$ cat src/rtl/kbd_pkg.sv
// Shared definitions for the PS/2 scan-byte to key-event path:
// fetch FSM encoding, prefix bytes and the key event record.
package kbd_pkg;

  typedef enum logic [1:0] {
    ST_IDLE = 2'd0,
    ST_POP  = 2'd1,
    ST_GAP  = 2'd2
  } kbd_state_t;

  localparam logic [7:0] PFX_EXT = 8'hE0;
  localparam logic [7:0] PFX_REL = 8'hF0;
  localparam int         EVT_W   = 10;

  // Packed as {ext, rel, code}; this is also the FIFO word layout.
  typedef struct packed {
    logic       ext;
    logic       rel;
    logic [7:0] code;
  } key_evt_t;

  function automatic logic is_prefix(input logic [7:0] b);
    return (b == PFX_EXT) || (b == PFX_REL);
  endfunction

endpackage

$ cat src/rtl/key_evt_fifo.sv
// Power-of-two event FIFO; pointers wrap naturally, count carries one extra bit
// so full and empty are distinguishable.
module key_evt_fifo #(
  parameter int DEPTH = 4,
  parameter int WIDTH = 10
) (
  input  logic                     clk,
  input  logic                     clr,
  input  logic                     push,
  input  logic [WIDTH-1:0]         din,
  input  logic                     pop,
  output logic [WIDTH-1:0]         dout,
  output logic                     full,
  output logic                     empty,
  output logic [$clog2(DEPTH):0]   count
);

  localparam int             AW       = $clog2(DEPTH);
  localparam logic [AW:0]    FULL_CNT = (AW+1)'(DEPTH);

  logic [WIDTH-1:0] mem [DEPTH];
  logic [AW-1:0]    wr_ptr;
  logic [AW-1:0]    rd_ptr;
  logic             do_push;
  logic             do_pop;

  assign empty   = (count == '0);
  assign full    = (count == FULL_CNT);
  assign do_pop  = pop && !empty;
  // A push into a full FIFO is accepted only when the head leaves on the same edge.
  assign do_push = push && (!full || do_pop);
  assign dout    = mem[rd_ptr];

  always_ff @(posedge clk) begin
    if (do_push) mem[wr_ptr] <= din;
  end

  always_ff @(posedge clk or posedge clr) begin
    if (clr) begin
      wr_ptr <= '0;
      rd_ptr <= '0;
      count  <= '0;
    end else begin
      if (do_push) wr_ptr <= wr_ptr + 1'b1;
      if (do_pop)  rd_ptr <= rd_ptr + 1'b1;
      case ({do_push, do_pop})
        2'b10:   count <= count + 1'b1;
        2'b01:   count <= count - 1'b1;
        default: count <= count;
      endcase
    end
  end

endmodule

$ cat src/rtl/key_event_ctrl.sv
// Pulls scan bytes from the PS/2 byte buffer, folds E0/F0 prefixes into
// key events, optionally filters typematic repeats and queues the events.
module key_event_ctrl
  import kbd_pkg::*;
#(
  parameter int DEPTH         = 4,
  parameter int REPEAT_FILTER = 1
) (
  input  logic       clk,
  input  logic       clr,
  input  logic       en,
  input  logic       ready,
  input  logic [7:0] data,
  input  logic       overflow,
  output logic       nextdata_n,
  output logic       ev_valid,
  output logic [7:0] ev_code,
  output logic       ev_ext,
  output logic       ev_rel,
  input  logic       ev_ready,
  output logic [7:0] drop_cnt,
  output logic       ovf_seen
);

  localparam bit FILTER_ON = (REPEAT_FILTER != 0);

  // Handshakes: a byte is taken on the edge where IDLE && en && ready, and the
  // buffer is told to advance by nextdata_n low for the single following cycle.
  // An event leaves on every edge where ev_valid && ev_ready; ev_ready is a
  // don't-care while ev_valid is low.
  kbd_state_t state;
  kbd_state_t state_nx;
  logic       fetch;

  always_ff @(posedge clk or posedge clr) begin
    if (clr) state <= ST_IDLE;
    else     state <= state_nx;
  end

  always_comb begin
    state_nx   = state;
    fetch      = 1'b0;
    nextdata_n = 1'b1;
    case (state)
      ST_IDLE: begin
        if (en && ready) begin
          state_nx = ST_POP;
          fetch    = 1'b1;
        end
      end
      ST_POP: begin
        nextdata_n = 1'b0;
        state_nx   = ST_GAP;
      end
      ST_GAP:  state_nx = ST_IDLE;
      default: state_nx = ST_IDLE;
    endcase
  end

  logic       ext_pend;
  logic       rel_pend;
  logic       held_valid;
  logic       held_ext;
  logic [7:0] held_code;
  logic       held_match;
  logic       repeat_make;
  logic       evt_push;
  logic       evt_pop;
  key_evt_t   cur_evt;

  assign cur_evt     = '{ext: ext_pend, rel: rel_pend, code: data};
  assign held_match  = held_valid && (held_ext == ext_pend) && (held_code == data);
  assign repeat_make = FILTER_ON && !rel_pend && held_match;
  assign evt_push    = fetch && !is_prefix(data) && !repeat_make;
  assign evt_pop     = ev_valid && ev_ready;

  always_ff @(posedge clk or posedge clr) begin
    if (clr) begin
      ext_pend   <= 1'b0;
      rel_pend   <= 1'b0;
      held_valid <= 1'b0;
      held_ext   <= 1'b0;
      held_code  <= 8'h00;
    end else if (fetch) begin
      if (data == PFX_EXT) begin
        ext_pend <= 1'b1;
      end else if (data == PFX_REL) begin
        rel_pend <= 1'b1;
      end else begin
        ext_pend <= 1'b0;
        rel_pend <= 1'b0;
        // Releasing some other key leaves the held key alone.
        if (rel_pend) begin
          if (held_match) held_valid <= 1'b0;
        end else begin
          held_valid <= 1'b1;
          held_ext   <= ext_pend;
          held_code  <= data;
        end
      end
    end
  end

  logic                    fifo_full;
  logic                    fifo_empty;
  logic [$clog2(DEPTH):0]  fifo_count;
  key_evt_t                head;

  key_evt_fifo #(
    .DEPTH (DEPTH),
    .WIDTH (EVT_W)
  ) u_fifo (
    .clk   (clk),
    .clr   (clr),
    .push  (evt_push),
    .din   (cur_evt),
    .pop   (evt_pop),
    .dout  (head),
    .full  (fifo_full),
    .empty (fifo_empty),
    .count (fifo_count)
  );

  assign ev_valid = (fifo_count != '0);
  assign ev_code  = fifo_empty ? 8'h00 : head.code;
  assign ev_ext   = fifo_empty ? 1'b0  : head.ext;
  assign ev_rel   = fifo_empty ? 1'b0  : head.rel;

  always_ff @(posedge clk or posedge clr) begin
    if (clr) begin
      drop_cnt <= 8'h00;
      ovf_seen <= 1'b0;
    end else begin
      if (overflow) ovf_seen <= 1'b1;
      if (evt_push && fifo_full && !evt_pop && (drop_cnt != 8'hFF))
        drop_cnt <= drop_cnt + 1'b1;
    end
  end

endmodule
$ cat config.mk
export PLATFORM = asap7
export DESIGN_NAME = key_event_ctrl
export DESIGN_NICKNAME = d
export VERILOG_FILES = /design/src/rtl/kbd_pkg.sv /design/src/rtl/key_evt_fifo.sv /design/src/rtl/key_event_ctrl.sv
export SDC_FILE = /design/constraint.sdc
export NUM_CORES = 1
export LEC_CHECK = 0
export BUFFER_PORTS_ARGS = -buffer_cell BUFx2_ASAP7_75t_R
export CORE_MARGIN = 1
export CORE_UTILIZATION = 30
export CORNER = BC
export DETAILED_ROUTE_END_ITERATION = 6
export SLEW_MARGIN = 30
export SYNTH_ARGS = -nofsm -noshare
export SYNTH_HDL_FRONTEND = slang
export SYNTH_SLANG_ARGS = --single-unit
$ cat constraint.sdc
# times in ps, capacitances in fF
create_clock -name clk -period 260 [get_ports clk]
set_input_delay 26 -clock clk [delete_from_list [all_inputs] [get_ports clk]]
set_output_delay 26 -clock clk [all_outputs]
set_load 2 [all_outputs]
$ cat asap7_excerpts/config.mk
# From asap7/config.mk (excerpt)
# A value set with ?= is a default, which the design's own settings replace.
export DONT_USE_CELLS          = *x1p*_ASAP7* *xp*_ASAP7*
export DONT_USE_CELLS          += SDF* ICG*
export IO_PLACER_H             ?= M4
export IO_PLACER_V             ?= M5
export PLACE_DENSITY ?= 0.60
export MIN_ROUTING_LAYER       ?= M2
export MIN_CLK_ROUTING_LAYER   ?= M4
export MAX_ROUTING_LAYER       ?= M7
$ cat asap7_excerpts/tech.lef
# From asap7/lef/asap7_tech_1x_201209.lef (excerpt)
LAYER M2
  TYPE ROUTING ;
  DIRECTION HORIZONTAL ;
  WIDTH 0.018 ;
  PITCH 0.045 0.036 ;
END M2
LAYER M3
  TYPE ROUTING ;
  DIRECTION VERTICAL ;
  PITCH 0.036 ;
  WIDTH 0.018 ;
END M3
LAYER M4
  TYPE ROUTING ;
  DIRECTION HORIZONTAL ;
  PITCH 0.048 ;
  WIDTH 0.024 ;
END M4
LAYER M5
  TYPE ROUTING ;
  DIRECTION VERTICAL ;
  PITCH 0.048 ;
  WIDTH 0.024 ;
END M5
LAYER M6
  TYPE ROUTING ;
  DIRECTION HORIZONTAL ;
  PITCH 0.064 ;
  WIDTH 0.032 ;
END M6
LAYER M7
  TYPE ROUTING ;
  DIRECTION VERTICAL ;
  PITCH 0.064 ;
  WIDTH 0.032 ;
  TYPE ROUTING ;
  DIRECTION VERTICAL ;
END M7
# From asap7/lef/asap7sc7p5t_28_R_1x_220121a.lef (excerpt)
SITE asap7sc7p5t
  CLASS CORE ;
  SIZE 0.054 BY 0.270 ;
END asap7sc7p5t
$ cat asap7_excerpts/setRC.tcl
# From asap7/setRC.tcl (excerpt)
# Resistance in kohm and capacitance in fF, per um of wire. Final timing uses extracted values instead.
set_layer_rc -layer M2 -resistance 4.62311E-02 -capacitance 1.84542E-01
set_layer_rc -layer M3 -resistance 3.63251E-02 -capacitance 1.53955E-01
set_layer_rc -layer M4 -resistance 2.03083E-02 -capacitance 1.89434E-01
set_layer_rc -layer M5 -resistance 1.93005E-02 -capacitance 1.71593E-01
set_layer_rc -layer M6 -resistance 1.18619E-02 -capacitance 1.76146E-01
set_layer_rc -layer M7 -resistance 1.25311E-02 -capacitance 1.47030E-01
set_wire_rc -signal -resistance 3.23151E-02 -capacitance 1.73323E-01
set_wire_rc -clock -resistance 5.13971E-02 -capacitance 1.44549E-01
$ cat asap7_excerpts/cells.lib
/* Parts of the Liberty data used for synthesis and timing (excerpt, values as in the source). It
   holds, for a selection of cell families, the type with the most instances after synthesis (run
   1). Some cells of the worst setup path after synthesis (run 1) are included. Delay tables are
   given for some arcs of that path, cut to the rows and columns near its slews and loads. All files
   have the units and conditions of the first. Other cells, attributes and tables are omitted. */
/* asap7/lib/NLDM/asap7sc7p5t_INVBUF_RVT_FF_nldm_220122.lib.gz */
library (asap7sc7p5t_INVBUF_RVT_FF_nldm_211120) {
  delay_model : table_lookup;
  capacitive_load_unit (1,ff);
  leakage_power_unit : "1pW";
  time_unit : "1ps";
  voltage_unit : "1V";
  nom_temperature : 0;
  nom_voltage : 0.77;
  operating_conditions (PVT_0P77V_0C) {
    process : 1;
    temperature : 0;
    voltage : 0.77;
  }
  lu_table_template (delay_template_7x7_x1) {
    variable_1 : input_net_transition;
    variable_2 : total_output_net_capacitance;
  }
  cell (BUFx2_ASAP7_75t_R) {
    area : 0.0729;
    pin (Y) {
      direction : output;
      function : "A";
      max_capacitance : 92.16;
      timing () {
        related_pin : "A";
        timing_sense : positive_unate;
        timing_type : combinational;
        cell_rise (delay_template_7x7_x1) {
          index_1 ("10, 20");
          index_2 ("2.88, 5.76, 11.52");
          values ( \
            "16.6819, 20.7855, 28.5441", \
            "19.4002, 23.4934, 31.2509" \
          );
        }
      }
    }
    pin (A) {
      direction : input;
      capacitance : 0.577042;
      rise_capacitance : 0.577042;
      fall_capacitance : 0.576706;
    }
  }
  cell (INVx1_ASAP7_75t_R) {
    area : 0.04374;
    leakage_power () {
      value : 32.6162;
    }
    pin (Y) {
      direction : output;
      function : "!A";
      max_capacitance : 46.08;
    }
    pin (A) {
      direction : input;
      capacitance : 0.683716;
      rise_capacitance : 0.683678;
      fall_capacitance : 0.683716;
    }
  }
}
/* asap7/lib/NLDM/asap7sc7p5t_OA_RVT_FF_nldm_211120.lib.gz */
library (asap7sc7p5t_OA_RVT_FF_nldm_211120) {
  lu_table_template (delay_template_7x7_x1) {
    variable_1 : input_net_transition;
    variable_2 : total_output_net_capacitance;
  }
  cell (OA21x2_ASAP7_75t_R) {
    area : 0.10206;
    leakage_power () {
      value : 118.393;
    }
    pin (Y) {
      direction : output;
      function : "(A1 * B) + (A2 * B)";
      max_capacitance : 92.16;
      timing () {
        related_pin : "A2";
        timing_sense : positive_unate;
        timing_type : combinational;
        cell_rise (delay_template_7x7_x1) {
          index_1 ("20, 40");
          index_2 ("1.44, 2.88");
          values ( \
            "19.3188, 21.8512", \
            "23.0486, 25.6471" \
          );
        }
      }
    }
    pin (A1) {
      direction : input;
      capacitance : 0.618357;
      rise_capacitance : 0.61012;
      fall_capacitance : 0.618357;
    }
    pin (A2) {
      direction : input;
      capacitance : 0.64849;
      rise_capacitance : 0.64849;
      fall_capacitance : 0.648421;
    }
    pin (B) {
      direction : input;
      capacitance : 0.636321;
      rise_capacitance : 0.636321;
      fall_capacitance : 0.629252;
    }
  }
}
/* asap7/lib/NLDM/asap7sc7p5t_SIMPLE_RVT_FF_nldm_211120.lib.gz */
library (asap7sc7p5t_SIMPLE_RVT_FF_nldm_250407) {
  lu_table_template (delay_template_7x7) {
    variable_1 : input_net_transition;
    variable_2 : total_output_net_capacitance;
  }
  cell (AND5x1_ASAP7_75t_R) {
    area : 0.11664;
    pin (Y) {
      direction : output;
      function : "(A * B * C * D * E)";
      max_capacitance : 368.64;
      timing () {
        related_pin : "B";
        timing_sense : positive_unate;
        timing_type : combinational;
        cell_rise (delay_template_7x7) {
          index_1 ("5, 10");
          index_2 ("5.76, 11.52");
          values ( \
            "40.5019, 56.44", \
            "41.4794, 57.4004" \
          );
        }
      }
    }
    pin (A) {
      direction : input;
      capacitance : 0.565781;
      rise_capacitance : 0.563914;
      fall_capacitance : 0.565781;
    }
    pin (B) {
      direction : input;
      capacitance : 0.521039;
      rise_capacitance : 0.521039;
      fall_capacitance : 0.510908;
    }
    pin (C) {
      direction : input;
      capacitance : 0.519626;
      rise_capacitance : 0.519626;
      fall_capacitance : 0.508592;
    }
    pin (D) {
      direction : input;
      capacitance : 0.519304;
      rise_capacitance : 0.519304;
      fall_capacitance : 0.507665;
    }
    pin (E) {
      direction : input;
      capacitance : 0.560405;
      rise_capacitance : 0.560405;
      fall_capacitance : 0.547897;
    }
  }
  cell (NAND2x1_ASAP7_75t_R) {
    area : 0.08748;
    cell_leakage_power : 73.0228;
    leakage_power () {
      value : 73.0228;
    }
    pin (Y) {
      direction : output;
      function : "(!A) + (!B)";
      max_capacitance : 46.08;
    }
    pin (A) {
      direction : input;
      capacitance : 1.07898;
      rise_capacitance : 1.07898;
      fall_capacitance : 1.04531;
    }
    pin (B) {
      direction : input;
      capacitance : 1.08055;
      rise_capacitance : 1.07894;
      fall_capacitance : 1.08055;
    }
  }
  cell (OR5x1_ASAP7_75t_R) {
    area : 0.11664;
    pin (Y) {
      direction : output;
      function : "(A) + (B) + (C) + (D) + (E)";
      max_capacitance : 46.08;
      timing () {
        related_pin : "E";
        timing_sense : positive_unate;
        timing_type : combinational;
        cell_rise (delay_template_7x7) {
          index_1 ("10, 20, 40, 80");
          index_2 ("0.72, 1.44");
          values ( \
            "16.1585, 18.5101", \
            "19.248, 21.5725", \
            "23.8881, 26.2391", \
            "29.9778, 32.4129" \
          );
        }
      }
    }
    pin (A) {
      direction : input;
      capacitance : 0.56734;
      rise_capacitance : 0.56734;
      fall_capacitance : 0.565436;
    }
    pin (B) {
      direction : input;
      capacitance : 0.522478;
      rise_capacitance : 0.511084;
      fall_capacitance : 0.522478;
    }
    pin (C) {
      direction : input;
      capacitance : 0.520474;
      rise_capacitance : 0.508527;
      fall_capacitance : 0.520474;
    }
    pin (D) {
      direction : input;
      capacitance : 0.52088;
      rise_capacitance : 0.508005;
      fall_capacitance : 0.52088;
    }
    pin (E) {
      direction : input;
      capacitance : 0.561649;
      rise_capacitance : 0.547954;
      fall_capacitance : 0.561649;
    }
  }
  cell (XOR2x2_ASAP7_75t_R) {
    area : 0.16038;
    pin (Y) {
      direction : output;
      function : "(A * !B) + (!A * B)";
      max_capacitance : 92.16;
      timing () {
        related_pin : "B";
        timing_sense : non_unate;
        timing_type : combinational;
        cell_rise (delay_template_7x7) {
          index_1 ("20, 40");
          index_2 ("1.44, 2.88");
          values ( \
            "28.3523, 30.9757", \
            "32.7811, 35.3928" \
          );
        }
      }
    }
    pin (A) {
      direction : input;
      capacitance : 0.995826;
      rise_capacitance : 0.918719;
      fall_capacitance : 0.995826;
    }
    pin (B) {
      direction : input;
      capacitance : 1.08174;
      rise_capacitance : 1.08174;
      fall_capacitance : 1.0752;
    }
  }
}
/* asap7/lib/NLDM/asap7sc7p5t_SEQ_RVT_FF_nldm_220123.lib */
library (asap7sc7p5t_SEQ_RVT_FF_nldm_220123) {
  lu_table_template (delay_template_7x7) {
    variable_1 : input_net_transition;
    variable_2 : total_output_net_capacitance;
  }
  cell (DFFASRHQNx1_ASAP7_75t_R) {
    area : 0.37908;
    pin (QN) {
      direction : output;
      function : "IQN";
      max_capacitance : 46.08;
      timing () {
        related_pin : "CLK";
        timing_sense : non_unate;
        timing_type : rising_edge;
        cell_rise (delay_template_7x7) {
          index_1 ("5, 10");
          index_2 ("1.44, 2.88, 5.76");
          values ( \
            "40.4758, 46.3054, 55.9834", \
            "42.001, 47.8334, 57.5094" \
          );
        }
      }
    }
    pin (CLK) {
      direction : input;
      capacitance : 0.503152;
      rise_capacitance : 0.503152;
      fall_capacitance : 0.502958;
    }
    pin (D) {
      direction : input;
      capacitance : 0.623429;
      rise_capacitance : 0.623429;
      fall_capacitance : 0.620511;
    }
    pin (RESETN) {
      direction : input;
      capacitance : 0.802909;
      rise_capacitance : 0.802909;
      fall_capacitance : 0.800303;
    }
    pin (SETN) {
      direction : input;
      capacitance : 1.16446;
      rise_capacitance : 1.16211;
      fall_capacitance : 1.16446;
    }
    ff (IQN,IQNN) {
      clear : "!SETN";
      clocked_on : "CLK";
      next_state : "!D";
      preset : "!RESETN";
    }
  }
  cell (DFFHQNx1_ASAP7_75t_R) {
    area : 0.2916;
    leakage_power () {
      value : 150.698;
    }
    pin (QN) {
      direction : output;
      function : "IQN";
      max_capacitance : 46.08;
    }
    pin (CLK) {
      direction : input;
      capacitance : 0.52201;
      rise_capacitance : 0.517449;
      fall_capacitance : 0.52201;
    }
    pin (D) {
      direction : input;
      capacitance : 0.62135;
      rise_capacitance : 0.62135;
      fall_capacitance : 0.619256;
    }
    ff (IQN,IQNN) {
      clocked_on : "CLK";
      next_state : "!D";
    }
  }
}
Cells and area after synthesis (run 1), for the excerpt's cell types
- cells by type (cell ; count ; area (µm²)):
    NAND2x1 ; 74 ; 6.474
    OA21x2 ; 54 ; 5.511
    INVx1 ; 44 ; 1.925
    DFFHQNx1 ; 40 ; 11.664
    DFFASRHQNx1 ; 30 ; 11.372
    BUFx2 ; 12 ; 0.875
    XOR2x2 ; 5 ; 0.802
    OR5x1 ; 4 ; 0.467
    AND5x1 ; 3 ; 0.350
    types not in the excerpt (27) ; 98 ; 11.314
    all cells ; 364 ; 50.753

Slew, load and delay along the worst setup path after synthesis (run 1)
Ideal clock, no wire load.
- path type: register -> register
- launch clock arrival: 0.0 ps
- arcs (cell ; pins ; edges ; slew at the input (ps) ; load (fF) ; arc delay (ps) ; arrival at the output (ps)):
    DFFASRHQNx1 ; CLK -> QN ; rise -> rise ; 0.0 ; 2.16 ; 41.9 ; 41.9
    XOR2x2 ; B -> Y ; rise -> rise ; 22.9 ; 0.52 ; 27.3 ; 69.2
    AND5x1 ; B -> Y ; rise -> rise ; 6.5 ; 1.59 ; 29.3 ; 98.5
    AND5x2 ; E -> Y ; rise -> rise ; 17.3 ; 7.68 ; 40.6 ; 139.1
    OR5x1 ; E -> Y ; rise -> rise ; 30.5 ; 1.27 ; 23.5 ; 162.6
    BUFx2 ; A -> Y ; rise -> rise ; 11.6 ; 6.48 ; 22.2 ; 184.8
    OA21x2 ; A2 -> Y ; rise -> rise ; 22.1 ; 0.62 ; 18.3 ; 203.0
- arrival: 203.0 ps
- required time: 244.9 ps
- setup slack: 41.9 ps

==> results of run 1 <==
[Yosys cell counts, types with 2 or more instances]
cell type,instances,area share (%)
NAND2x1,74,13
OA21x2,54,11
INVx1,44,3.8
DFFHQNx1,40,23
DFFASRHQNx1,30,22
OA211x2,23,5.3
BUFx2,12,1.7
XNOR2x2,9,2.8
AO21x1,7,1.2
NOR2x1,7,1.2
BUFx3,6,1.0
AND2x2,5,0.86
OR3x1,5,0.86
XNOR2x1,5,1.7
XOR2x2,5,1.6
OR4x1,4,0.80
OR5x1,4,0.92
AND4x1,3,0.60
AND5x1,3,0.69
OR2x2,3,0.52
OR3x2,3,0.60
AOI21x1,2,0.46
BUFx6f,2,0.57
OA22x2,2,0.57
[power groups by stage]
stage / Combinational, mW / Sequential [mW] / Clock [mW]
after floorplan: 0.759 / 0.795 / 0
after global placement: 0.880 / 0.805 / 0
after detailed placement: 0.887 / 0.806 / 0
after CTS: 0.892 / 0.794 / 0.268
after global routing: 0.934 / 0.806 / 0.280
final: 0.885 / 0.793 / 0.265
[cell type report]
class | instances | area, um^2
fillers | 794 | 106.1
multi-input cells | 229 | 24.06
flip-flops and latches | 70 | 23.04
repair buffers | 48 | 3.747
well taps | 94 | 2.741
inverters | 44 | 1.925
clock buffers | 15 | 1.458
tie cells | 30 | 1.312
clock inverters | 1 | 0.07290
[worst paths after layout]
path / to / slack [ps]
worst min register to register: held_valid / 40
worst max register to register: u_fifo.mem[1][7] / 16
worst max-delay path: u_fifo.mem[1][7] / 16
worst min-delay path: held_code[4] / 2
min in group asynchronous: drop_cnt[0] / 26
max in group asynchronous: u_fifo.rd_ptr[1] / 207
[registers in the layout, summed over array words and instances (netlist names)]
name,flops
u_fifo.mem,40
drop_cnt,8
held_code,8
u_fifo.count,3
state,2
u_fifo.rd_ptr,2
u_fifo.wr_ptr,2
ext_pend,1
held_ext,1
held_valid,1
ovf_seen,1
rel_pend,1
[worst max-delay path: cells and delay by family, from the launching register on]
| kind | cells | cell delay [ps] |
|---|---|---|
| AND/OR/NAND/NOR | 5 | 158 |
| AO/OA/AOI/OAI | 1 | 17 |
| flip-flops | 1 | 51 |
[per-stage QoR]
| step | instances | setup WS, ps | instance area (um^2) |
|---|---|---|---|
| 6_report | 531 | 16.00 | 58.35 |
| 2_1_floorplan | 393 | 41.89 | 52.02 |
| 4_1_cts | 526 | 18.92 | 57.98 |
| 3_3_place_gp | 506 | 21.74 | 56.16 |
| 5_1_grt | 531 | 7.495 | 58.35 |
| 3_5_place_dp | 506 | 17.55 | 56.16 |
[metal layers]
metal / vias to the layer above / track usage (%)
M4: 30 / 2.001
M7: - / 0
M6: 0 / 0
M3: 104 / 9.531
M1: 1296 / -
M2: 1843 / 12.09
M5: 0 / 1.556
[kinds of logic after synthesis]
| group | synth area share, % |
|---|---|
| AO/OA/AOI/OAI | 18.82 |
| buffers and inverters | 7.124 |
| XOR/XNOR | 6.148 |
| AND/OR/NAND/NOR | 22.44 |
| other | 0.08618 |
| flip-flops | 45.39 |
==> out/metrics.yaml, run 1 <==
slew_headroom_pct: 41.55
yosys.cell_types.count: 36
worstPathArrival_ps: 283
gr-total-overflow: 0
p_sw_mw: 0.6457
layout_min_cycle_time_ps: 244.0
power_frac_seq_pct: 40.8
grt_usage_pct: 5.134
worstSetupPathType: "reg -> reg"
ys_ff_latch: 70
synth_area_per_cell_um2: 0.1394
final_cell_mix: "NAND2x1, OA21x2, BUFx2"
setup_viol: 0
layout_commonest_cell: "NAND2x1"
cts_root_buf: "BUFx4"
combinationalPowerShare_pct: 45.5
wl_m2_um: 407
rsz0062_at_grt: "no"
grt_max_degree: 43
maxCapViolations: 0
cts_resized: 0
drt_pass1_iterations: 4
syn_area_um2: 50.75
clockPowerShare_pct: 13.6
run_status: "completed"
holdWs_ps: 2.127
clock-sinks: 70
ys.flop_type: "DFFHQNx1"
async_flop_share_pct: 42.86
ant_nets: 0
critPathMaxFanout: 20
p_leak_nw: 32.52
reg2regPathDepth: 6
port_buffers: 34
crit_path_start: "held_code[0]"
max_freq_mhz: 4098
drive_gt1_share_pct: 40.27
wl_per_cell_um: 1.689
required_ps: 299
grt_pass1_vias: 3113
via_count: 3273
skew_ps: 3.548
clk_pin_slew_ps: 17
finalSetupTns_ps: 0
final_util_pct: 35.48
seq_area_frac_synth_pct: 45.39
intPower_mw: 1.297
pin_count: 35
num_antenna_cells: 0
dieWidth_um: 15.01
m3_wirelength_um: 419
post-cts-setup-buffers: 0
synth-warning-count: 1
crit_chain: "OR2x2 > AND5x1 > AND5x2 > OR5x2 > NAND2x1 > OA21x2"
finalWirelength_um: 897
wl_m4_um: 49
clk_path_buf_depth: 2
cpPeakStageDelay_ps: 69
startpoint_type: "register"
drt-initial-drc-count: 35
finalCritPeriodShare_pct: 93.84
slew_viol_final: 0
gp_congestion: 0.5281
vias_per_cell: 6.164
cts_buffers: 9
cts_hold_buf: 4
hold_class: "in -> reg"
power_density_nw_per_um2: 33300
core_area_um2: 164.5
cts_max_level: 3
hold_violations: 0
clk_latency_ps: 47
tightest_slew_ps: 187.0
dieHeight_um: 15.01
cpMaxStageDelayCell: "OR5x2"
num-nets-final: 446
switching_share_pct: 33.23
synth_cells: 364
start_util_pct: 30.86
endpoint_kind: "register"
hpwl_um: 612.6
die_area_um2: 225.2
cts_tree: "built"
area_delta_synth_final_pct: 14.97
hp-start: "data[4]"
fp-row-count: 47
whs_path_depth: 2
route.detailed.drc: 0
peakVddDrop_uv: 6757
fin_total_pwr_mw: 1.943
highest_layer: "M5"
r2r_start: "held_code[0]"
grt_pass1_wl_mm: 1.487
No activity file was read; power rests on OpenSTA's default activity.
==> inputs of run 2 (changes only) <==
- BUFFER_PORTS_ARGS: -buffer_cell BUFx2_ASAP7_75t_R -> not set
- DONT_BUFFER_PORTS: not set -> 1
==> out/metrics.yaml, run 2 (synthesis gave the netlist of run 1 again) <==
final_cell_mix: "NAND2x1, OA21x2, INVx1"
drive_gt1_share_pct: 38.15  # -2.1 points
hpwl_um: 604.1  # -1.4%
hold_end: "u_fifo.mem[3][2]"
power_density_nw_per_um2: 32870  # -1.3%
switching_share_pct: 33.21  # about the same
clk_path_buf_depth: 2  # unchanged
critPathMaxFanout: 20  # unchanged
area_delta_synth_final_pct: 12.67
fp-row-count: 47  # unchanged
hold_violations: 0  # unchanged
startpoint_type: "register"
drt-initial-drc-count: 69  # +97%
intPower_mw: 1.256  # -3.2%
cts_max_level: 3  # unchanged
route.detailed.drc: 0  # unchanged
p_sw_mw: 0.6243  # -3.3%
clk_latency_ps: 46  # about the same
hold_class: "in -> reg"
hp-start: "data[2]"
seqCellArea_um2: 23.04  # unchanged
power_frac_seq_pct: 42.7  # +1.9 points
peakVddDrop_uv: 5913  # -12%
top_register: "u_fifo.mem"
slew_headroom_pct: 42.47  # +0.92 points
drt_pass1_iterations: 3  # -1
clockPowerShare_pct: 13.9  # +0.3 points
whs_path_depth: 2  # unchanged
reg2regPathDepth: 6  # unchanged
grt_pass1_wl_mm: 1.466  # -1.4%
vias_per_cell: 6.256  # +1.5%
wl_per_cell_um: 1.789  # +5.9%
layout_commonest_cell: "NAND2x1"
finalSetupTns_ps: 0  # unchanged
cts_tree: "built"
layout_min_cycle_time_ps: 240.5  # -3.544 ps
finalCritPeriodShare_pct: 92.48  # -1.4 points
via_count: 3228  # -1.4%
clk_pin_slew_ps: 16  # about the same
skew_ps: 3.024  # -0.5239 ps
max_freq_mhz: 4159  # +1.5%
dieWidth_um: 15.01  # unchanged
cts_root_buf: "BUFx4"
port_buffers: 0  # -100%
run_status: "completed"
setup_viol: 0  # unchanged
grt_pass1_vias: 2929  # -5.9%
ant_nets: 0  # unchanged
dieHeight_um: 15.01  # unchanged
rsz0062_at_grt: "no"
combinationalPowerShare_pct: 43.4  # -2.1 points
slew_viol_final: 0  # unchanged
gp_congestion: 0.5245  # -0.68%
core_area_um2: 164.5  # unchanged
die_area_um2: 225.2  # unchanged
endpoint_kind: "register"
final_util_pct: 34.77  # -0.71 points
multi_input_area_um2: 24.06  # unchanged
num_antenna_cells: 0  # unchanged
pin_count: 35  # unchanged
maxCapViolations: 0  # unchanged
num-nets-final: 431  # -3.4%
cts_buffers: 9  # unchanged
r2r_setup_slack_ps: 20  # +4 ps
required_ps: 298  # about the same
largest_reg_flops: 40  # unchanged
worstSetupPathType: "reg -> reg"
finalWirelength_um: 923  # +2.9%
p_leak_nw: 31.45  # -3.3%
gr-total-overflow: 0  # unchanged
grt_usage_pct: 5.150  # +0.016 points
r2r_start: "held_code[0]"
reg.largest.list: "u_fifo.mem (40), drop_cnt (8), held_code (8)"
start_util_pct: 30.86  # unchanged
nFillCells: 777  # -2.1%
clock-sinks: 70  # unchanged
worstPathArrival_ps: 279  # -4 ps
grt_max_degree: 43  # unchanged
tightest_slew_ps: 184.1  # -2.944 ps
r2r_end: "u_fifo.mem[1][3]"
## run 2: worst max-delay path, cell delays in order, from the launching register on
cell and delay, ps:
DFFASRHQNx1 50, OR2x2 21, AND5x1 19, AND5x2 32, OR5x2 68, NAND2x1 17
OA21x2 17
## run 2: power groups by stage
stage | Sequential (mW) | Combinational [mW] | Clock [mW]
global placement | 0.814 | 0.785 | 0
finish | 0.803 | 0.816 | 0.261
CTS | 0.803 | 0.823 | 0.267
global route | 0.814 | 0.860 | 0.279
floorplan | 0.795 | 0.759 | 0
detailed placement | 0.815 | 0.791 | 0
## run 2: how the worst max path moves through the flow
stage	from	end	slack, ps	cells after the start
finish	held_code[0]	u_fifo.mem[1][3]	20	6
global route	u_fifo.rd_ptr[1]	ev_code[4]	9	3
CTS	u_fifo.rd_ptr[1]	ev_code[4]	18	3
detailed placement	held_code[0]	u_fifo.mem[1][1]	21	6
global placement	held_code[0]	u_fifo.mem[1][7]	23	6
floorplan	held_code[2]	u_fifo.mem[2][9]	42	6
## run 2: cell type report
| class | instances | share of cell area [%] |
|---|---|---|
| multi-input combinational | 229 | 42.07 |
| sequential | 70 | 40.29 |
| tap | 94 | 4.793 |
| timing repair buffer | 33 | 4.513 |
| inverter | 44 | 3.366 |
| clock buffer | 15 | 2.550 |
| tie | 30 | 2.295 |
| clock inverter | 1 | 0.1275 |
## run 2: timing repair
item,CTS,global route
hold endpoints to repair,46,7
endpoints found under the setup margin,0,0
setup buffers,0,0
gates resized for setup,0,0
hold buffers,26,3
## run 2: through the flow
step | hold WS [ps] | setup WS (ps) | std cells | power, mW | instance area, um^2
finish | 2.627 | 19.55 | 516 | 1.880 | 57.18
global route | 0.1705 | 8.687 | 516 | 1.953 | 57.18
CTS | 0.2491 | 17.53 | 513 | 1.893 | 56.96
detailed placement | 30.93 | 20.74 | 471 | 1.607 | 53.54
global placement | 30.77 | 22.81 | 471 | 1.600 | 53.54
floorplan | 29.58 | 41.89 | 393 | 1.554 | 52.02
## run 2: layer usage
metal / global-route usage, % / routed length [um]
M4: 2.070 / 74
M6: 0 / 0
M2: 12.22 / 403
M3: 9.303 / 420
M7: 0 / 0
M5: 1.755 / 25
